$ cat config.mk
export PLATFORM = asap7
export DESIGN_NAME = shuffle_unloader_flat
export DESIGN_NICKNAME = d
export VERILOG_FILES = /design/src/rtl/shuffle_unloader_if.sv /design/src/rtl/shuffle_unloader.sv /design/src/flat_wrapper.sv
export SDC_FILE = /design/constraint.sdc
export NUM_CORES = 1
export LEC_CHECK = 0
export BUFFER_PORTS_ARGS = -buffer_cell BUFx2_ASAP7_75t_R
export CAP_MARGIN = 25
export CORE_UTILIZATION = 55
export CORNER = WC
export CTS_CLUSTER_DIAMETER = 5
export DETAILED_ROUTE_END_ITERATION = 6
export HOLD_SLACK_MARGIN = 15.0
export PLACE_DENSITY_LB_ADDON = 0.15
export SYNTH_ARGS = -nofsm -noshare
export SYNTH_HDL_FRONTEND = slang
export SYNTH_SLANG_ARGS = --single-unit
export TNS_END_PERCENT = 1
$ cat constraint.sdc
# times in ps, capacitances in fF
create_clock -name clk -period 470 [get_ports clk]
set_clock_uncertainty 10 [all_clocks]
set_input_delay 117.5 -clock clk [delete_from_list [all_inputs] [get_ports clk]]
set_output_delay 117.5 -clock clk [all_outputs]
set_load 2 [all_outputs]
$ cat src/rtl/shuffle_unloader_if.sv
// -----------------------------------------------------------------------------
// shuffle_unloader_if
//   Bundles the shuffle-side burst input and the implode-side four-phase
//   request/acknowledge signals of the shuffle unloader.
//
//   Signals (named from the unloader's point of view):
//     i_sh_valid      first beat of a shuffle burst
//     o_sh_ready      unloader can accept a new burst
//     i_sh_data       beat data (explode_width/4 bits)
//     i_nonce         nonce tag, sampled with the first beat
//     o_im_valid      four-phase request towards implode
//     i_im_handshake  four-phase acknowledge from implode (may be asynchronous)
//     o_im_data       reassembled word (explode_width bits)
//     o_nonce         nonce tag of o_im_data
//
//   Modports:
//     slave   the unloader itself (consumes i_*, produces o_*)
//     master  the environment around it (shuffle core + implode)
// -----------------------------------------------------------------------------
interface shuffle_unloader_if #(
  parameter int nonce_width   = 7,
  parameter int explode_width = 512
);

  logic                       i_sh_valid;
  logic                       o_sh_ready;
  logic [explode_width/4-1:0] i_sh_data;
  logic [nonce_width-1:0]     i_nonce;
  logic                       o_im_valid;
  logic                       i_im_handshake;
  logic [explode_width-1:0]   o_im_data;
  logic [nonce_width-1:0]     o_nonce;

  modport slave (
    input  i_sh_valid,
    input  i_sh_data,
    input  i_nonce,
    input  i_im_handshake,
    output o_sh_ready,
    output o_im_valid,
    output o_im_data,
    output o_nonce
  );

  modport master (
    output i_sh_valid,
    output i_sh_data,
    output i_nonce,
    output i_im_handshake,
    input  o_sh_ready,
    input  o_im_valid,
    input  o_im_data,
    input  o_nonce
  );

endinterface : shuffle_unloader_if

$ cat src/rtl/shuffle_unloader.sv
// -----------------------------------------------------------------------------
// shuffle_unloader
//   Collects the four beats of one shuffle result, reassembles them into one
//   explode_width word together with its nonce, and offers that word to the
//   implode side as the transmitting end of a four-phase valid/acknowledge
//   protocol. Mirror image of the explode->shuffle loading path.
//
//   Ports:
//     clk    single clock for the whole block
//     rst_n  asynchronous, active-low reset
//     bus    shuffle_unloader_if.slave
//              shuffle side : i_sh_valid, o_sh_ready, i_sh_data, i_nonce
//              implode side : o_im_valid, i_im_handshake, o_im_data, o_nonce
//
//   Beat k (k = 0..3), H = explode_width/8:
//     i_sh_data[2H-1:H] -> o_im_data[H*k     +: H]
//     i_sh_data[H-1:0]  -> o_im_data[4H+H*k  +: H]
//
//   All outputs are driven straight from flops.
// -----------------------------------------------------------------------------
module shuffle_unloader #(
  parameter int nonce_width   = 7,
  parameter int explode_width = 512,
  parameter int sync_stages   = 2
) (
  input  logic              clk,
  input  logic              rst_n,
  shuffle_unloader_if.slave bus
);

  localparam int beat_width = explode_width / 4;
  localparam int half_width = explode_width / 8;

  typedef enum logic [2:0] {
    ST_IDLE  = 3'd0,
    ST_BEAT1 = 3'd1,
    ST_BEAT2 = 3'd2,
    ST_BEAT3 = 3'd3,
    ST_REQ   = 3'd4,
    ST_ACK   = 3'd5
  } state_t;

  // Places one beat into the word: the upper half of the beat fills the low
  // half of the word and the lower half of the beat fills the high half.
  function automatic logic [explode_width-1:0] place_beat(
    input logic [explode_width-1:0] word,
    input logic [beat_width-1:0]    beat,
    input logic [1:0]               idx
  );
    logic [explode_width-1:0] result;
    result = word;
    result[half_width*int'(idx) +: half_width] =
      beat[beat_width-1:half_width];
    result[4*half_width + half_width*int'(idx) +: half_width] =
      beat[half_width-1:0];
    return result;
  endfunction

  state_t                   state_q;
  state_t                   state_d;
  logic [sync_stages-1:0]   hs_sync_q;
  logic                     hs_s;
  logic                     ready_q;
  logic                     ready_d;
  logic                     valid_q;
  logic                     valid_d;
  logic [explode_width-1:0] data_q;
  logic [explode_width-1:0] data_d;
  logic [nonce_width-1:0]   nonce_q;
  logic [nonce_width-1:0]   nonce_d;
  logic                     accept_s;
  logic                     beat_we_s;
  logic [1:0]               beat_idx_s;

  // Acknowledge synchronizer: i_im_handshake may come from another clock
  // domain, so only the last stage is ever looked at by the FSM.
  always_ff @(posedge clk or negedge rst_n) begin
    if (!rst_n) begin
      hs_sync_q <= '0;
    end else begin
      hs_sync_q <= {hs_sync_q[sync_stages-2:0], bus.i_im_handshake};
    end
  end

  assign hs_s = hs_sync_q[sync_stages-1];

  // FSM next state plus beat write control.
  always_comb begin
    state_d    = state_q;
    accept_s   = 1'b0;
    beat_we_s  = 1'b0;
    beat_idx_s = 2'd0;
    case (state_q)
      ST_IDLE: begin
        // A start pulse while ready is low is dropped without capture.
        if (bus.i_sh_valid && ready_q) begin
          accept_s   = 1'b1;
          beat_we_s  = 1'b1;
          beat_idx_s = 2'd0;
          state_d    = ST_BEAT1;
        end else begin
          state_d    = ST_IDLE;
        end
      end
      // The burst carries no per-beat valid: beats 1..3 follow back to back.
      ST_BEAT1: begin
        beat_we_s  = 1'b1;
        beat_idx_s = 2'd1;
        state_d    = ST_BEAT2;
      end
      ST_BEAT2: begin
        beat_we_s  = 1'b1;
        beat_idx_s = 2'd2;
        state_d    = ST_BEAT3;
      end
      ST_BEAT3: begin
        beat_we_s  = 1'b1;
        beat_idx_s = 2'd3;
        state_d    = ST_REQ;
      end
      ST_REQ: begin
        if (hs_s) begin
          state_d = ST_ACK;
        end else begin
          state_d = ST_REQ;
        end
      end
      // Waiting for the acknowledge to drop keeps a stale high acknowledge
      // from completing the next request.
      ST_ACK: begin
        if (!hs_s) begin
          state_d = ST_IDLE;
        end else begin
          state_d = ST_ACK;
        end
      end
      default: begin
        state_d = ST_IDLE;
      end
    endcase
  end

  // Next values of the registered outputs. Valid and ready are decoded from
  // the next state so they change on the same edge as the state itself;
  // this also raises ready on the first edge after reset release.
  always_comb begin
    valid_d = (state_d == ST_REQ);
    ready_d = (state_d == ST_IDLE);
    if (beat_we_s) begin
      data_d = place_beat(data_q, bus.i_sh_data, beat_idx_s);
    end else begin
      data_d = data_q;
    end
    if (accept_s) begin
      nonce_d = bus.i_nonce;
    end else begin
      nonce_d = nonce_q;
    end
  end

  // State and output registers; reset drops any in-flight word at once.
  always_ff @(posedge clk or negedge rst_n) begin
    if (!rst_n) begin
      state_q <= ST_IDLE;
      ready_q <= 1'b0;
      valid_q <= 1'b0;
      data_q  <= '0;
      nonce_q <= '0;
    end else begin
      state_q <= state_d;
      ready_q <= ready_d;
      valid_q <= valid_d;
      data_q  <= data_d;
      nonce_q <= nonce_d;
    end
  end

  assign bus.o_sh_ready = ready_q;
  assign bus.o_im_valid = valid_q;
  assign bus.o_im_data  = data_q;
  assign bus.o_nonce    = nonce_q;

endmodule : shuffle_unloader

$ cat src/flat_wrapper.sv
// flat-port wrapper written by rule: the top's interface ports become plain ports
module shuffle_unloader_flat 
#(
  parameter int nonce_width   = 7,
  parameter int explode_width = 512,
  parameter int sync_stages   = 2
)
  (clk, rst_n, bus_i_sh_valid, bus_i_sh_data, bus_i_nonce, bus_i_im_handshake, bus_o_sh_ready, bus_o_im_valid, bus_o_im_data, bus_o_nonce);
  shuffle_unloader_if #(.nonce_width(nonce_width), .explode_width(explode_width)) bus_i ();
  input  logic clk;
  input  logic rst_n;
  input wire logic [$bits(bus_i.i_sh_valid)-1:0] bus_i_sh_valid;
  input wire logic [$bits(bus_i.i_sh_data)-1:0] bus_i_sh_data;
  input wire logic [$bits(bus_i.i_nonce)-1:0] bus_i_nonce;
  input wire logic [$bits(bus_i.i_im_handshake)-1:0] bus_i_im_handshake;
  output wire logic [$bits(bus_i.o_sh_ready)-1:0] bus_o_sh_ready;
  output wire logic [$bits(bus_i.o_im_valid)-1:0] bus_o_im_valid;
  output wire logic [$bits(bus_i.o_im_data)-1:0] bus_o_im_data;
  output wire logic [$bits(bus_i.o_nonce)-1:0] bus_o_nonce;
  assign bus_i.i_sh_valid = bus_i_sh_valid;
  assign bus_i.i_sh_data = bus_i_sh_data;
  assign bus_i.i_nonce = bus_i_nonce;
  assign bus_i.i_im_handshake = bus_i_im_handshake;
  assign bus_o_sh_ready = bus_i.o_sh_ready;
  assign bus_o_im_valid = bus_i.o_im_valid;
  assign bus_o_im_data = bus_i.o_im_data;
  assign bus_o_nonce = bus_i.o_nonce;
  shuffle_unloader #(.nonce_width(nonce_width), .explode_width(explode_width), .sync_stages(sync_stages)) u_core (.clk(clk), .rst_n(rst_n), .bus(bus_i));
endmodule
== Word-level counts from Yosys, hierarchy flattened ==
Index checks and enable logic that the tools add are counted.
Word-level totals
  bits in registers: 526
  latch bits: 0
  memory bits (writable): 0
  ROM bits: 0
  input port bits: 139
  output and inout bits: 521
  logic and storage cells: 33
  memories: 0
Operators by class
  $add $sub $neg: 3
  multipliers: 0
  div/mod/pow operators: 0
  $lt $le $gt $ge: 0
  equality and inequality tests: 6
  shifts and indexed selects: 4
  mux-type cells: 10
  bitwise logic cells: 0
  reductions and logical operators: 4
Operators with widths (count)
  bitwise mux 512 bit: 2
  variable shift 64 x 33 -> 512 bit (first input constant): 2
  variable part select 64 x 33 -> 512 bit: 2
  negation 32 -> 33 bit: 1
  negation 8 -> 33 bit: 1
  one-hot mux 3 bit (6 select lines): 1
  adder 9 x 8 -> 10 bit (first input constant): 1
  equality test 3 bit (second input constant): 3
  equality test 3 x 2 -> 1 bit (second input constant): 2
  zero test 3 bit: 2
  one-hot mux 2 bit (3 select lines): 1
  two-way mux 1 bit: 4
  equality test 3 x 1 -> 1 bit (second input constant): 1
  two-way mux 3 bit: 1
  OR reduction 3 bit: 1
  one-hot mux 1 bit (2 select lines): 1
  logical AND 1 bit: 1

== Longest topological paths before layout ==
Gate-level depths: netlist of run 1.
  word-level depth: 6
  depth in mapped cells: 7
  mapped depth without buffers: 3

== Worst setup path after synthesis of run 1 ==
No wires, ideal clock.
  path kind: register to register
  from: register u_core.state_q[1]
  to: register u_core.data_q[199] (netlist: u_core.bus.o_im_data[199])
  library setup time: 34.1 ps
  arrival: 331.8 ps
  slack: 94.1 ps
  cell stages (with the launch flop): 7
  clock period less this slack: 375.9 ps
  cell sequence: DFFASRHQNx1 > BUFx6f > INVx1 > AND3x1 > BUFx3 > BUFx4f > OA21x2
Between the ends
  longest elaborated chain between the ends: 6
RTL lines
  from (decl): line shuffle_unloader.sv:59  | state_t state_q;
  from (signal assigned): line shuffle_unloader.sv:170  | state_q <= state_d;
  equality test 3 x 1 -> 1 bit or equality test 3 x 2 -> 1 bit (tied branches): line shuffle_unloader.sv:93  | case (state_q)
  one-hot mux 2 bit (3 select lines): line shuffle_unloader.sv:93
  adder 9 x 8 -> 10 bit or negation 8 -> 33 bit (tied branches): line shuffle_unloader.sv:54, shuffle_unloader.sv:53
  negation 32 -> 33 bit, or another cell as far along: line shuffle_unloader.sv:55  | beat[half_width-1:0];
  variable part select 64 x 33 -> 512 bit, or another cell as far along: line shuffle_unloader.sv:54  | result[4*half_width + half_width*int'(idx) +: half_width] =
  bitwise mux 512 bit: line shuffle_unloader.sv:54
  to (signal assigned): line shuffle_unloader.sv:173  | data_q <= data_d;
  to (decl): line shuffle_unloader.sv:67  | logic [explode_width-1:0] data_q;
Parallel ways exist; a longest one is shown, timed or not.
A chain may end at the register's enable or synchronous reset.

== Worst setup path in the final report of run 1 ==
  from: register u_core.state_q[2]
  to: register u_core.data_q[503] (netlist: u_core.bus.o_im_data[503])
Same word-level chain as after synthesis.

==> summary.txt, run 1 <==
status = completed
Starting Density = 55.8%
worst setup path endpoint = u_core.bus.o_im_data[503]$_DFFE_PN0P_
instance area at placement = 406 um2
Die X = 26.9 um
worst r2r dst = u_core.bus.o_im_data[503]$_DFFE_PN0P_
wire length on M4 = 1.97 mm
total number of vias = 28823
share of layout cells above drive strength 1 = 32.1%
DRT M2 WL = 2.93 mm
largest net degree at the start of global routing = 105
cell repeated most along the worst path = BUFx24
Gate Count Post-Synth = 2320
Async S/R FF share, synth = 100%
GRT overflow = 0
Final Wtd Congestion = 0.606
TritonRoute pass-1 iters = 5
Setup-failing EPs final = 0
critical path arrival = 589 ps
latest clock arrival within the worst-skew pair = 151 ps
static leakage = 4190 nW
Synthesis Warnings = 1
pwr dens = 13900 nW/um2
r2r startpoint = u_core.state_q[2]$_DFF_PN0_
Seq/Total Area, Yosys = 58.5%
max-cap violations = 0
finished layout cell area = 446 um2
maximum VDD drop = 6.37 mV
final worst slack = 13.1 ps
die area = 723 um2
Peak Freq = 2190 MHz
WL/cell = 2.71 um
port bufs = 659
main area contributors after synthesis = DFFASRHQNx1 (59%), AO21x1 (9.1%), AND4x1 (7.7%), INVx1 (6.8%), OA21x2 (3.9%)
fin crit share = 97.2%
largest area contributor in the netlist = DFFASRHQNx1
flop2flop setup slack = 13 ps
CP max stage delay = 116 ps
Max Slew Vio Count = 0
M3 WL post-DR = 4.88 mm
gr usage total = 16.6%
Diodes inserted = 0
root buf cell = BUFx8
top-area cell type share of the netlist area = 58.5%
vias in the first global route = 25588
Iter 0 DRT Violations = 755
Finished Layout Cells = 3793
Worst Path Max Fanout = 53
# IOs = 660
placed insts = 3534
Synth cell types = 22
Hold Crit Start = bus_i_nonce[3]
min-delay worst type = in -> reg
ANT nets after route = 0
nets = 3699
Synth top cells by count = DFFASRHQNx1 (526), INVx1 (526), AO21x1 (353)
CTS sink cnt = 526
Setup TNS = 0 ps
H-Tree Depth = 2
CTS max path bufs = 3
die height = 26.9 um
Crit Path Category = reg -> reg
Post-Syn Area = 341 um2
area grow syn2layout = 30.8%
CP max-delay cell = DFFASRHQNx1
Critical path origin = u_core.state_q[2]$_DFF_PN0_
FF-to-FF path depth = 6
Final Hold Fails = 0
flops & latches, synth = 526
worst-path cell chain = INVx4 -> BUFx6f -> BUFx24 -> BUFx24 -> OR4x1 -> OA21x2
unrepaired setup endpoints after global routing = no
Place WS = 14.4 ps
Worst Max-Slew Pin Slew = 248 ps
# rows = 91
top_reg_cell synth = DFFASRHQNx1
CTS tree = built
Inserted Clock Buffers = 61
Core ar. = 610 um2
dpl hpwl = 6.94 mm
max_slew headroom = 22.5%
CP Capture Type = register
DRT Wirelength = 10.3 mm
Vias/cell = 7.60
critical path launch point type = register
Mapped Avg Cell Area = 0.147 um2
WP data required = 602 ps
fin crit period = 457 ps
Clk pin slew, worst setup/hold paths = 21 ps
first-pass GRT wire length = 15.2 mm
DRC viols = 0
## sequential cells by signal (all words and copies together), names as in the netlist
register and cells:
u_core.bus.o_im_valid 1, u_core.bus.o_nonce 7, u_core.bus.o_sh_ready 1, u_core.bus.o_im_data 512
u_core.hs_sync_q 2, u_core.state_q 3
## routing by layer
layer	share of wire, %	track usage [%]	vias to the layer above
M1	-	-	9657
M2	28	37.4	15299
M3	47	32.6	3342
M4	19	7.28	515
M5	4.9	4.79	10
M6	0.058	0	0
M7	0	0	-
## stage by stage
stage          hold slack (ps)  power (mW)  utilization (%)
3_5_place_dp              59.4        4.80             66.6
3_3_place_gp              59.9        4.77             66.6
6_report                  28.0        6.18             73.0
5_1_grt                   17.9        6.34             73.0
4_1_cts                   16.6        6.14             72.9
2_1_floorplan             57.2        3.96                -
## cell usage in the layout (no fill, tap or decap), types with 4 or more instances in the layout
cell type / count
BUFx2: 817
DFFASRHQNx1: 526
TIEHIx1: 526
INVx1: 522
AO21x1: 353
AND4x1: 257
AND3x1: 135
OA21x2: 130
OR4x1: 128
BUFx16f: 56
AO21x2: 38
BUFx6f: 18
BUFx3: 17
BUFx5: 15
BUFx8: 12
BUFx10: 7
INVx3: 7
INVx5: 7
INVx4: 6
INVx8: 5
CKINVDCx6p67: 5
INVx6: 4
## final cells by class
cell class	count	area, um2
sequential	526	199
fill	2984	165
multi-input combinational	1052	100
timing repair buffer	867	66.4
inverter	526	23.2
tie	526	23.0
clock buffer	77	21.4
clock inverter	37	6.77
tap	182	5.31
## repair_timing
| item | in CTS | in global routing |
|---|---|---|
| hold endpoints to repair | 438 | 2 |
| hold buffers | 141 | 1 |
| setup buffers | 1 | 0 |
| endpoints found under the setup margin | 1 | 32 |
## how the worst min path moves through the flow
stage,end,cells after the start
final,u_core.bus.o_nonce[3]$_DFFE_PN0P_,4
after global routing,u_core.bus.o_im_data[0]$_DFFE_PN0P_,3
after CTS,u_core.bus.o_im_data[59]$_DFFE_PN0P_,3
after detailed placement,u_core.hs_sync_q[1]$_DFF_PN0_,1
after global placement,u_core.hs_sync_q[1]$_DFF_PN0_,1
after floorplan,u_core.hs_sync_q[1]$_DFF_PN0_,1
## where the power goes
part,leakage (nW),switching (mW),total (mW),internal (mW)
Combinational,2390,1.69,2.91,1.22
Sequential,1250,0.149,1.95,1.80
Clock,541,0.515,1.32,0.806
Total,4190,2.36,6.18,3.82
## worst max-delay path: cells and delay by family (launching register included)
family                 cells  cell delay [ps]
DFF                        1              116
buffers and inverters      4              164
AOI/OAI and AO/OA          1               31
and+or+nand+nor            1               72
## kinds of logic (layout without fill, tap and decap cells)
kind of cell	after synthesis	count (layout)	synth area share (%)
other cells	1	526	0.0128
compound gates	523	523	14.2
buf+inv	741	1507	12.0
simple gates	529	529	15.3
flops	526	526	58.5
Power figures use the tool's default switching activity.
==> run 2, diff against run 1 <==
--- a/config.mk
+++ b/config.mk
@@ -7,7 +7,7 @@
 export LEC_CHECK = 0
 export BUFFER_PORTS_ARGS = -buffer_cell BUFx2_ASAP7_75t_R
 export CAP_MARGIN = 25
-export CORE_UTILIZATION = 55
+export CORE_UTILIZATION = 59
 export CORNER = WC
 export CTS_CLUSTER_DIAMETER = 5
 export DETAILED_ROUTE_END_ITERATION = 6
==> constraint.sdc (replaced) <==
# times in ps, capacitances in fF
create_clock -name clk -period 570 [get_ports clk]
set_clock_uncertainty 10 [all_clocks]
set_input_delay 142.5 -clock clk [delete_from_list [all_inputs] [get_ports clk]]
set_output_delay 142.5 -clock clk [all_outputs]
set_load 2 [all_outputs]
==> summary.txt, run 2 (same netlist as run 1, synthesis figures left out) <==
fin crit period = 549 ps (+91.7 ps)
Vias/cell = 7.79 (+2.5%)
failing checks = max-slew violations
Hold Crit Start = bus_i_sh_data[64]
fin crit share = 96.2% (-0.96 points)
post-CTS setup buffer count = 0 (-1)
most common cell after layout, fill and taps aside = BUFx2
share of layout cells above drive strength 1 = 29.0% (-3.1 points)
port bufs = 659 (unchanged)
CP Capture Type = register
logic gate share of total power = 47.0% (about the same)
Setup TNS = 0 ps (unchanged)
commonest cells after routing, fill and taps aside = BUFx2 (677), DFFASRHQNx1 (526), TIEHIx1 (526)
critical path launch point type = register
latest clock arrival within the worst-skew pair = 148 ps (-3 ps)
Peak Freq = 1820 MHz (-17%)
critical path arrival = 645 ps (+56 ps)
Final Wtd Congestion = 0.620 (+2.4%)
Diodes inserted = 0 (unchanged)
CTS tree = built
H-Tree Depth = 2 (unchanged)
Clock power frac = 21.0% (-0.4 points)
register area = 199 um2 (unchanged)
CTS max path bufs = 3 (unchanged)
Clk pin slew, worst setup/hold paths = 18 ps (-3 ps)
total number of vias = 28285 (-1.9%)
Setup-failing EPs final = 0 (unchanged)
static leakage = 3980 nW (-5.0%)
TritonRoute pass-1 iters = 4 (-1)
area grow syn2layout = 26.5%
Place WS = 79.0 ps (+64.6 ps)
status = complete, but fails checks
largest net degree at the start of global routing = 103 (-1.9%)
Worst Path Max Fanout = 76 (+43%)
overall power = 5.04 mW (-18%)
GRT overflow = 0 (unchanged)
Starting Density = 59.8% (+4.0 points)
WHS = 27.5 ps (-0.495 ps)
# rows = 88 (-3.3%)
min-delay worst type = in -> reg
instance area at placement = 405 um2 (-0.35%)
cts hold-fix bufs = 3 (-98%)
Final Hold Fails = 0 (unchanged)
ANT nets after route = 0 (unchanged)
max-cap violations = 0 (unchanged)
Largest register FFs = 512 (unchanged)
Die X = 26.0 um (-3.2%)
root buf cell = BUFx8
Sw Share = 37.8% (-0.32 points)
sequential share of power = 32.0% (+0.5 points)
DRC viols = 0 (unchanged)
Max Slew Vio Count = 76 (+76)
first-pass GRT wire length = 14.9 mm (-2.4%)
Worst Max-Slew Pin Slew = 347 ps (+98.5 ps)
die area = 678 um2 (-6.3%)
maximum VDD drop = 5.53 mV (-13%)
Crit Path Category = reg -> reg
die height = 26.0 um (-3.2%)
WP data required = 666 ps (+64 ps)
dpl hpwl = 6.86 mm (-1.1%)
finished layout cell area = 431 um2 (-3.3%)
Iter 0 DRT Violations = 696 (-7.8%)
Filler Cell Count = 2720 (-8.8%)
CTS sink cnt = 526 (unchanged)
gr usage total = 17.5% (+0.92 points)
nets = 3544 (-4.2%)
max_slew headroom = -8.31% (-31 points)
Core ar. = 570 um2 (-6.7%)
P_sw = 1.91 mW (-19%)
DRT Wirelength = 10.1 mm (-1.4%)
multi-input logic area = 100 um2 (unchanged)
unrepaired setup endpoints after global routing = no
r2r startpoint = u_core.state_q[1]$_DFF_PN0_
P_int = 3.13 mW (-18%)
pwr dens = 11700 nW/um2 (-16%)
final worst slack = 21.4 ps (+8.28 ps)
vias in the first global route = 24818 (-3.0%)
WL/cell = 2.79 um (+3.0%)
CTS-repair resized insts = 0
# IOs = 660 (unchanged)
Inserted Clock Buffers = 60 (-1.6%)
Critical path origin = u_core.state_q[1]$_DFF_PN0_
run 2: changes by cell type in the layout (fill, tap and decap cells not counted), sizes merged:
cell     previous run  this run
BUF               944       796
INV               551       549
CKINVDC            12         5
run 2: layout make-up:
class / instances / area share, %
clock inverters: 28 / 0.839
clock buffers: 83 / 5.21
well taps: 176 / 1.19
flip-flops and latches: 526 / 46.3
repair buffers: 713 / 12.5
tie cells: 526 / 5.34
multi-input cells: 1052 / 23.3
inverters: 526 / 5.38
run 2: layer usage:
layer | up-vias | wire [um] | GRT usage [%]
M1 | 9345 | - | -
M2 | 14972 | 2760 | 38.9
M3 | 3438 | 4730 | 33.9
M4 | 528 | 2060 | 8.49
M5 | 2 | 594 | 5.87
M6 | 0 | 0 | 0
M7 | - | 0 | 0
run 2: stage by stage:
| stage | cells | util, % |
|---|---|---|
| CTS | 3630 | 75.7 |
| global route | 3630 | 75.7 |
| floorplan | 2845 | - |
| global placement | 3516 | 71.1 |
| finish | 3630 | 75.7 |
| detailed placement | 3516 | 71.1 |
run 2: worst max-delay path, stage by stage, from the launching register on:
cell and delay (ps):
DFFASRHQNx1 143, AND4x2 84, BUFx5 70, AND3x1 71, AO21x1 27
run 2: power groups by stage:
stage	sequential, mW	combinational [mW]	clock (mW)
after detailed placement	1.62	2.33	0
after floorplan	1.60	1.66	0
after CTS	1.61	2.35	1.05
final	1.61	2.37	1.06
after global routing	1.63	2.45	1.09
after global placement	1.62	2.31	0
run 2: path summary, 6_finish.rpt:
kind | end | slack (ps) | depth (start not counted)
setup / recovery | u_core.bus.o_im_data[33]$_DFFE_PN0P_ | 21 | 4
hold / removal | u_core.bus.o_im_data[0]$_DFFE_PN0P_ | 28 | 2
setup reg to reg | u_core.bus.o_im_data[33]$_DFFE_PN0P_ | 21 | 4
hold reg to reg | u_core.hs_sync_q[1]$_DFF_PN0_ | 60 | 1
max in group asynchronous | u_core.bus.o_im_data[464]$_DFFE_PN0P_ | 309 | 3
min in group asynchronous | u_core.bus.o_im_data[276]$_DFFE_PN0P_ | 31 | 2
==> run 3, diff against run 2 <==
--- a/config.mk
+++ b/config.mk
@@ -7,6 +7,7 @@
 export LEC_CHECK = 0
 export BUFFER_PORTS_ARGS = -buffer_cell BUFx2_ASAP7_75t_R
 export CAP_MARGIN = 25
+export CORE_MARGIN = 3
 export CORE_UTILIZATION = 59
 export CORNER = WC
 export CTS_CLUSTER_DIAMETER = 5
==> summary.txt, run 3 (same netlist as run 1, synthesis figures left out) <==
critical path launch point type = register
CTS max path bufs = 3 (unchanged)
ANT nets after route = 0 (unchanged)
vias in the first global route = 24388 (-1.7%)
fin crit share = 91.7% (-4.6 points)
WP data required = 418 ps (-249 ps)
DRT M2 WL = 2.94 mm (+6.8%)
Crit Path Category = reg -> out
TritonRoute pass-1 iters = 4 (unchanged)
Iter 0 DRT Violations = 859 (+23%)
GRT overflow = 0 (unchanged)
CTS-repair resized insts = 0 (unchanged)
fin crit period = 523 ps (-26.0 ps)
dpl hpwl = 8.01 mm (+17%)
Worst Max-Slew Pin Slew = 318 ps (-28.4 ps)
Die X = 30.0 um (+15%)
max_slew headroom = 0.559% (+8.9 points)
area grow syn2layout = 25.7%
Peak Freq = 1910 MHz (+5.0%)
nets = 3531 (-0.37%)
gr usage total = 14.3% (-3.2 points)
share of layout cells above drive strength 1 = 28.6% (-0.35 points)
Inserted Clock Buffers = 55 (-8.3%)
CTS tree = built
max-cap violations = 0 (unchanged)
port bufs = 659 (unchanged)
Final Wtd Congestion = 0.604 (-2.5%)
M3 WL post-DR = 5.11 mm (+8.0%)
placed insts = 3508 (-0.23%)
status = completed
# IOs = 660 (unchanged)
worst-path cell chain = INVx4 -> BUFx2
largest net degree at the start of global routing = 119 (+16%)
root buf cell = BUFx8
DRC viols = 0 (unchanged)
first-pass GRT wire length = 16.0 mm (+7.4%)
# rows = 88 (unchanged)
WHS = 24.6 ps (-2.94 ps)
H-Tree Depth = 2 (unchanged)
CP max-delay cell = DFFASRHQNx1
CTS sink cnt = 526 (unchanged)
critical path arrival = 370 ps (-275 ps)
DRT Wirelength = 11.2 mm (+11%)
unrepaired setup endpoints after global routing = no
static leakage = 3920 nW (-1.5%)
Largest register FFs = 512 (unchanged)
Worst Path Max Fanout = 27 (-64%)
Final Hold Fails = 0 (unchanged)
cts hold-fix bufs = 2 (-1)
min-delay worst type = in -> reg
Starting Density = 59.8% (unchanged)
die height = 30.0 um (+15%)
CP max stage delay = 104 ps (-39 ps)
Clk pin slew, worst setup/hold paths = 18 ps (about the same)
Core ar. = 570 um2 (unchanged)
Diodes inserted = 0 (unchanged)
Max Slew Vio Count = 0 (-100%)
pwr dens = 11600 nW/um2 (-0.32%)
post-CTS setup buffer count = 0 (unchanged)
Setup TNS = 0 ps (unchanged)
most common cell after layout, fill and taps aside = BUFx2
Finished Layout Cells = 3613 (-0.47%)
CP Capture Type = output port
latest clock arrival within the worst-skew pair = 146 ps (-3 ps)
Setup-failing EPs final = 0 (unchanged)
maximum VDD drop = 6.52 mV (+18%)
Top Layer Used = M6
Vias/cell = 7.83 (+0.55%)
overall power = 4.99 mW (-0.97%)
die area = 902 um2 (+33%)
wire length on M4 = 2.39 mm (+16%)
WL/cell = 3.11 um (+11%)
commonest cells after routing, fill and taps aside = BUFx2 (670), DFFASRHQNx1 (526), TIEHIx1 (526)
total number of vias = 28306 (+0.074%)
-- run 3: cell count changes in the layout (fill, tap and decap cells not counted), sizes merged --
cell and delta:
BUF -24, INV +7
-- run 3: layer usage --
| layer | vias up | GRT usage [%] |
|---|---|---|
| M1 | 9315 | - |
| M2 | 15165 | 28.7 |
| M3 | 3295 | 27.2 |
| M4 | 523 | 9.36 |
| M5 | 8 | 5.56 |
| M6 | 0 | 0 |
| M7 | - | 0 |
-- run 3: report_power, final --
group | internal (mW) | leakage (nW) | switching, mW
clock network | 0.596 | 483 | 0.390
logic | 0.973 | 2180 | 1.42
registers | 1.48 | 1250 | 0.124
total | 3.05 | 3920 | 1.94
-- run 3: critical path: cells and delay by family (launching register included) --
family | cells | cell delay [ps]
buf+inv | 2 | 112
flops | 1 | 104
-- run 3: worst paths after layout --
check                                                 from                                    end  slack (ps)  cells past startpoint
max reg2reg                    u_core.state_q[0]$_DFF_PN0_  u_core.bus.o_im_data[266]$_DFFE_PN0P_          64                      4
max in group asynchronous                            rst_n  u_core.bus.o_im_data[194]$_DFFE_PN0P_         285                      4
min reg2reg                  u_core.hs_sync_q[0]$_DFF_PN0_          u_core.hs_sync_q[1]$_DFF_PN0_          54                      1
max                        u_core.bus.o_sh_ready$_DFF_PN0_                         bus_o_sh_ready          47                      2
min                                     bus_i_im_handshake          u_core.hs_sync_q[0]$_DFF_PN0_          25                      2
min in group asynchronous                            rst_n  u_core.bus.o_im_data[104]$_DFFE_PN0P_          41                      3
-- run 3: per-stage QoR --
step	area [um2]	setup WS, ps	utilization (%)
floorplan	364	170	-
global placement	404	106	70.9
detailed placement	404	99.1	70.9
CTS	428	45.6	75.2
global route	428	35.4	75.2
finish	428	47.4	75.2
-- run 3: area by class of cell --
type | instances | area (um2)
fillers | 2872 | 141
repair buffers | 705 | 53.2
clock inverters | 35 | 4.52
tie cells | 526 | 23.0
flip-flops and latches | 526 | 199
clock buffers | 67 | 19.5
multi-input cells | 1052 | 100
inverters | 526 | 23.2
well taps | 176 | 5.13
